===== config.mk =====
export PLATFORM = ihp-sg13g2
export DESIGN_NAME = sysid_check_ctrl
export DESIGN_NICKNAME = d
export VERILOG_FILES = /design/src/rtl/sysid_check_ctrl.sv
export SDC_FILE = /design/constraint.sdc
export NUM_CORES = 1
export LEC_CHECK = 0
export BUFFER_PORTS_ARGS = -buffer_cell sg13g2_buf_1
export CAP_MARGIN = 40
export CORE_ASPECT_RATIO = 1.4
export CORE_MARGIN = 22
export CORE_UTILIZATION = 55
export DETAILED_ROUTE_END_ITERATION = 8
export PLACE_DENSITY = 0.87
export SYNTH_ARGS = -nofsm -noshare
export SYNTH_HDL_FRONTEND = slang
export SYNTH_SLANG_ARGS = --single-unit

===== constraint.sdc =====
create_clock -name clock_i -period 2.2 [get_ports clock_i]
set_clock_uncertainty 0.2 [all_clocks]
set_input_delay 0.11 -clock clock_i [delete_from_list [all_inputs] [get_ports clock_i]]
set_output_delay 0.11 -clock clock_i [all_outputs]
set_load 0.01 [all_outputs]

===== src/rtl/sysid_check_ctrl.sv =====
// Check sequencer and host arbiter for the system-ID slave: verifies ID/timestamp after reset or on
// recheck, then lends the slave to the host read port. Optional error IRQ: SYSID_CHK_ERR_IRQ_EN.
module sysid_check_ctrl #(
  parameter logic [31:0] EXP_ID  = 32'h2F35ABDF,
  parameter logic [31:0] EXP_TS  = 32'h4D49E0DD,
  parameter int unsigned RD_WAIT = 1
) (
  input  logic        clock_i,
  input  logic        reset_i,
  output logic        sid_address_o,
  input  logic [31:0] sid_readdata_i,
  input  logic        host_read_i,
  input  logic        host_address_i,
  output logic        host_waitrequest_o,
  output logic [31:0] host_readdata_o,
  output logic        host_readdatavalid_o,
  input  logic        recheck_i,
  output logic        check_done_o,
  output logic        id_ok_o,
`ifdef SYSID_CHK_ERR_IRQ_EN
  output logic        ts_ok_o,
  output logic        irq_o,
  input  logic        irq_ack_i
`else
  output logic        ts_ok_o
`endif
);

  typedef enum logic [1:0] {S_CHK_ID, S_CHK_TS, S_IDLE, S_HOST} state_t;

  localparam logic [3:0] CNT_INIT = 4'(RD_WAIT);

  state_t      state_q;
  logic [3:0]  cnt_q, cnt_d;
  logic        sample_d;
  logic        sid_addr_q;
  logic [31:0] rdata_q;
  logic        rvalid_q;
  logic        done_q, id_ok_q, ts_ok_q;
  logic        rchk_pend_q;
  logic        id_match, ts_match;
`ifdef SYSID_CHK_ERR_IRQ_EN
  logic        irq_q;
`endif

  // The slave read completes on the edge where the wait counter has run out.
  assign sample_d = (cnt_q == 4'd0);
  assign cnt_d    = sample_d ? CNT_INIT : (cnt_q - 4'd1);
  assign id_match = (sid_readdata_i == EXP_ID);
  assign ts_match = (sid_readdata_i == EXP_TS);

  always_ff @(posedge clock_i or posedge reset_i) begin
    if (reset_i) begin
      state_q     <= S_CHK_ID;
      cnt_q       <= CNT_INIT;
      sid_addr_q  <= 1'b0;
      rdata_q     <= '0;
      rvalid_q    <= 1'b0;
      done_q      <= 1'b0;
      id_ok_q     <= 1'b0;
      ts_ok_q     <= 1'b0;
      rchk_pend_q <= 1'b0;
`ifdef SYSID_CHK_ERR_IRQ_EN
      irq_q       <= 1'b0;
`endif
    end else begin
      rvalid_q <= 1'b0;
`ifdef SYSID_CHK_ERR_IRQ_EN
      if (irq_ack_i) irq_q <= 1'b0;
`endif
      case (state_q)
        S_CHK_ID, S_CHK_TS: begin
          if (recheck_i) begin
            state_q    <= S_CHK_ID;
            cnt_q      <= CNT_INIT;
            sid_addr_q <= 1'b0;
            done_q     <= 1'b0;
            id_ok_q    <= 1'b0;
            ts_ok_q    <= 1'b0;
          end else begin
            cnt_q <= cnt_d;
            if (sample_d) begin
              if (state_q == S_CHK_ID) begin
                id_ok_q    <= id_match;
                sid_addr_q <= 1'b1;
                state_q    <= S_CHK_TS;
              end else begin
                ts_ok_q <= ts_match;
                done_q  <= 1'b1;
                state_q <= S_IDLE;
`ifdef SYSID_CHK_ERR_IRQ_EN
                // Set beats a same-cycle acknowledge.
                if (!(id_ok_q && ts_match)) irq_q <= 1'b1;
`endif
              end
            end
          end
        end
        S_IDLE: begin
          if (recheck_i) begin
            state_q    <= S_CHK_ID;
            cnt_q      <= CNT_INIT;
            sid_addr_q <= 1'b0;
            done_q     <= 1'b0;
            id_ok_q    <= 1'b0;
            ts_ok_q    <= 1'b0;
          end else if (host_read_i) begin
            sid_addr_q <= host_address_i;
            cnt_q      <= CNT_INIT;
            state_q    <= S_HOST;
          end
        end
        S_HOST: begin
          // A recheck cannot abort an accepted host read; remember it for afterwards.
          if (recheck_i) begin
            rchk_pend_q <= 1'b1;
            done_q      <= 1'b0;
            id_ok_q     <= 1'b0;
            ts_ok_q     <= 1'b0;
          end
          cnt_q <= cnt_d;
          if (sample_d) begin
            rdata_q  <= sid_readdata_i;
            rvalid_q <= 1'b1;
            if (rchk_pend_q || recheck_i) begin
              rchk_pend_q <= 1'b0;
              sid_addr_q  <= 1'b0;
              state_q     <= S_CHK_ID;
            end else begin
              state_q <= S_IDLE;
            end
          end
        end
        default: state_q <= S_CHK_ID;
      endcase
    end
  end

  assign sid_address_o        = sid_addr_q;
  assign host_waitrequest_o   = (state_q != S_IDLE) | recheck_i | rchk_pend_q;
  assign host_readdata_o      = rdata_q;
  assign host_readdatavalid_o = rvalid_q;
  assign check_done_o         = done_q;
  assign id_ok_o              = id_ok_q;
  assign ts_ok_o              = ts_ok_q;
`ifdef SYSID_CHK_ERR_IRQ_EN
  assign irq_o                = irq_q;
`endif

endmodule


### Yosys cells after proc, flatten, opt, wreduce, memory -nomap -nowiden

Cells that the tools add are included.

* register bits after elaboration: 44
* output and inout bits: 38
* logic and storage cells: 74
* input port bits: 37

* reduce and logical (&&, ||, !) cells: 10
* add/sub/neg operators: 1
* bitwise gates (word level): 2
* equality and inequality tests: 13
* multiplexer cells: 39

Operators by type and width (number)
* 32-bit by 30-bit equality test with 1-bit output (second input constant): 1
* 32-bit by 31-bit equality test with 1-bit output (second input constant): 1
* 1-bit 2-to-1 mux: 22
* 4-bit 2-to-1 mux: 4
* 2-bit 2-to-1 mux: 7
* 3-bit inequality test (second input constant): 4
* 4-bit case mux with 3 select lines: 1
* 3-bit AND reduction: 3
* 2-bit inequality test (second input constant): 3
* 1-bit case mux with 2 select lines: 3
* 2-bit case mux with 3 select lines: 1
* 5-bit AND reduction: 1
* 2-bit equality test (second input constant): 2
* 4-bit zero test: 1
* 2-bit OR reduction: 2
* 4-bit by 1-bit subtractor with 4-bit output (second input constant): 1
* 1-bit case mux with 3 select lines: 1
* 2-bit by 1-bit equality test with 1-bit output (second input constant): 1
* 2-bit zero test: 1
* 2-bit by 1-bit inequality test with 1-bit output (second input constant): 1
* 1-bit bitwise OR: 2
* 2-bit AND reduction: 1
* 1-bit logical OR: 1

### Depth between registers and ports, before layout

* word-level depth: 5
* gate-level depth with buffers: 8
* depth with buffers taken out: 5

### Least setup slack after synthesis

No wires, ideal clock.

* kind: reg-to-reg
* start point: register cnt_q[0]
* end point: register rdata_q[0], in the netlist host_readdata_o[0]
* path slack: 1.035 ns
* buffers on the path: 2
* arrival time: 0.847 ns
* data required time: 1.882 ns
* setup time: 0.118 ns
* cell stages (with the launch flop): 7
* clock period less this slack: 1.165 ns
* path through: dfrbpq_1 -> nor2b_2 -> nand2_2 -> nand2b_2 -> buf_8 -> buf_16 -> mux2_1

* cells in the longest elaborated chain, start to end: 2

RTL lines
* start, declared: line 34 `logic [3:0] cnt_q, cnt_d;`
* start signal, assigned: line 81 `cnt_q <= cnt_d;`
* start signal, assigned: line 121 `cnt_q <= cnt_d;`
* 4-bit zero test: line 47 `assign sample_d = (cnt_q == 4'd0);`
* 2-bit AND reduction (no source line)
* end signal, assigned: line 123 `rdata_q <= sid_readdata_i;`
* end, declared: line 37 `logic [31:0] rdata_q;`

No other way between the ends.
A chain may end at the register's enable or synchronous reset.

### Final worst setup path

* start point: input recheck_i
* end point: register id_ok_q, in the netlist id_ok_o

* cells in the longest elaborated chain, start to end: 2
* elaborated cells between the ends (all ways): 6
* classes of those cells: 3 x eq/ne; 2 x mux; 1 x reduce/logical

RTL lines
* start, declared: line 17 `input logic recheck_i,`
* 3-bit inequality test (no source line), or another cell as far along
* 3-bit AND reduction (no source line) or 1-bit case mux with 2 select lines (tied branches)
* end signal, assigned: line 84 `id_ok_q <= id_match;`
* end, declared: line 39 `logic done_q, id_ok_q, ts_ok_q;`

Several ways; a longest one is shown, not always the timed one.

==> results_dict.tcl <==
set metrics [dict create \
    cts_hold_buf 35 \
    synth_area_sq_um 3740 \
    insertion_delay_ns 0.22 \
    port_buffers 74 \
    finalPower_uw 2770 \
    reg2reg_slack_ns 0.64 \
    grt_overflow 0 \
    vias_per_cell 5.95 \
    r2r-start "cnt_q[0]$_DFFE_PP1P_" \
    drt_iter0_drc 101 \
    vias 1772 \
    powerDensity_nw_per_um2 567 \
    cts_resized 0 \
    clk_pin_slew_ns 0.04 \
    area_delta_synth_final_pct 30.7 \
    place_ws_ns 0.682 \
    worstMarginPinSlew_ns 0.350 \
    grt_pass1_wl_microns 13400 \
    cp-end-kind "register" \
    outcome "finished, final reports clean" \
    tapcell.inserted 0 \
    crit_required_ns 2.11 \
    tns_ns 0 \
    postCtsSetupRepairBufs 0 \
    drtPass1Iterations 4 \
    drv_fanout 0 \
    numCtsBuffers 9 \
    rsz0062_at_grt "no" \
    final.hold.worst_slack_ns 0.0224 \
    clock.fmax_mhz 622 \
    fillers 263 \
    htree_levels 3 \
    io_pins 75 \
    ant_nets 0 \
    synth_top_cell_area_share_pct 57.6 \
    syn-num-nets 206 \
    yosys.area.top_type "dfrbpq_1" \
    cp.arrival_ns 1.52 \
    cts_tree "built" \
    hold_viol 0 \
    hold_path.class "input pin to asynchronous set/reset pin" \
    p_leak_uw 0.147 \
    cts-root-buf "buf_4" \
    drc 0 \
    post-route-period-util_pct 73.1 \
    ys_ff_latch 44 \
    start_util_pct 56.9 \
    slew_violations 0 \
    worstSetupPathType "input pin to register" \
    rr_endpoint "host_readdata_o[15]$_DFFE_PP0P_" \
    relSlewSlack_pct 86.0 \
    grt_usage_pct 8.09 \
    die_x_microns 114 \
    synth.avg_cell_area_sq_um 22.1 \
    cts.sink_count 44 \
    gp_congestion 0.566 \
    synth.area.top_cells "dfrbpq_1, mux2_1, mux2_2" \
    grt_max_degree 9 \
    layout_min_cycle_time_ns 1.61 \
    r2r_cells 6 \
    avgRoutedWirePerCell_microns 30.1 \
    finalSetupViolCount 0 \
    die_h_microns 142 \
    yosysWarnings 1 \
    ys_seq_area_share_pct 57.6 \
    syn_inst 169 \
    hpwlAfterDp_microns 6270 \
    maxCapViolations 0 \
    drt-total-wl_microns 8980 \
    ys_types 27 \
    worstSetupStartpointType "input pin" \
    diodes 0 \
    vdd_drop_max_uv 6020 \
    core_area_sq_um 6580 \
    clock_path_buffers 2 \
    layout_setup_ws_ns 0.591 \
    fp.dieArea_sq_um 16100 \
    layout.nets 333 \
    antenna_found_initial 0 \
    num_rows 25 \
    first_global_vias 1753 \
    drive_above_1_share_pct 7.05 \
    cp_max_fo 7 \
]
[state kept, by name, summed over array words and instances, names as in the netlist]
name / count
host_readdata_o: 32
host_readdatavalid_o: 1
ts_ok_o: 1
check_done_o: 1
id_ok_o: 1
rchk_pend_q: 1
state_q: 2
cnt_q: 4
sid_address_o: 1
[worst max path at each step]
stage                         startpoint                               to  slack, ns
finish                         recheck_i              id_ok_o$_DFFE_PP0P_       0.59
global placement    cnt_q[0]$_DFFE_PP1P_  host_readdata_o[15]$_DFFE_PP0P_       0.75
global route                   recheck_i              id_ok_o$_DFFE_PP0P_       0.53
floorplan                        reset_i         check_done_o$_DFFE_PP0P_       0.91
detailed placement  cnt_q[0]$_DFFE_PP1P_  host_readdata_o[15]$_DFFE_PP0P_       0.68
CTS                 cnt_q[0]$_DFFE_PP1P_  host_readdata_o[15]$_DFFE_PP0P_       0.65
[per-layer routing]
layer / vias up / routed length, microns / part of all wire [%] / track usage [%]
Metal4: 0 / 487 / 5.4 / 0.637
Metal3: 84 / 3250 / 36 / 10.5
Metal5: - / 0 / 0 / 0
Metal2: 799 / 5240 / 58 / 22.9
Metal1: 889 / - / - / -
[stage by stage]
stage | utilization [%] | instances | area [sq um]
after floorplan | - | 169 | 3740
after global placement | 63.3 | 250 | 4170
after detailed placement | 63.3 | 250 | 4170
after CTS | 74.3 | 298 | 4890
after global routing | 74.3 | 298 | 4890
final | 74.3 | 298 | 4890
[cell type report]
cell class              instances  area, sq um  area share [%]
clock buffers                   9          131            2.67
inverters                      10         54.4            1.11
multi-input cells             108         1320            26.9
clock inverters                 4         21.8           0.445
flip-flops and latches         44         2160            44.1
repair buffers                123         1210            24.7
[synth_stat cells (all sizes together)]
cell type	count
o21ai	11
mux2	30
nor2b	5
and3	1
a21oi	10
nand3b	2
or3	1
nor3	4
nand4	4
nand2	10
inv	10
nor4	5
nand3	1
and4	2
dfrbpq	44
buf	7
nand2b	11
a221oi	3
nor2	8
[cell families (layout without fill, tap and decap cells)]
kind of cell    after synthesis  count (layout)  synth area share (%)
flops                        44              44                  57.6
mux                          30              30                  14.9
compound gates               24              24                  6.26
simple gates                 54              54                  14.1
buf+inv                      17             146                  7.18
[critical path: stages]
cell,delay [ns]
dlygate4sd3_1,0.36
buf_1,0.13
nand2b_1,0.12
nor4_2,0.15
nand4_1,0.22
nor4_1,0.27
mux2_1,0.15
[where the power goes]
group	internal (uW)	switching, uW	total (uW)
Sequential	1550	123	1670
Clock	156	172	328
Combinational	383	392	775
Total	2090	687	2770
[layout by cell type (no fill, tap or decap), types with 2 or more instances in the layout]
| master | count |
|---|---|
| nor3_1 | 4 |
| and4_1 | 2 |
| a21oi_1 | 10 |
| mux2_2 | 7 |
| buf_4 | 9 |
| nor2_1 | 7 |
| mux2_1 | 23 |
| a221oi_1 | 3 |
| nor4_1 | 4 |
| o21ai_1 | 11 |
| inv_1 | 14 |
| buf_1 | 88 |
| nor2b_1 | 4 |
| dlygate4sd3_1 | 35 |
| nand4_1 | 4 |
| dfrbpq_1 | 44 |
| nand2b_1 | 10 |
| nand2_1 | 9 |
| nand3b_1 | 2 |
(Power assumes the default switching activity.)
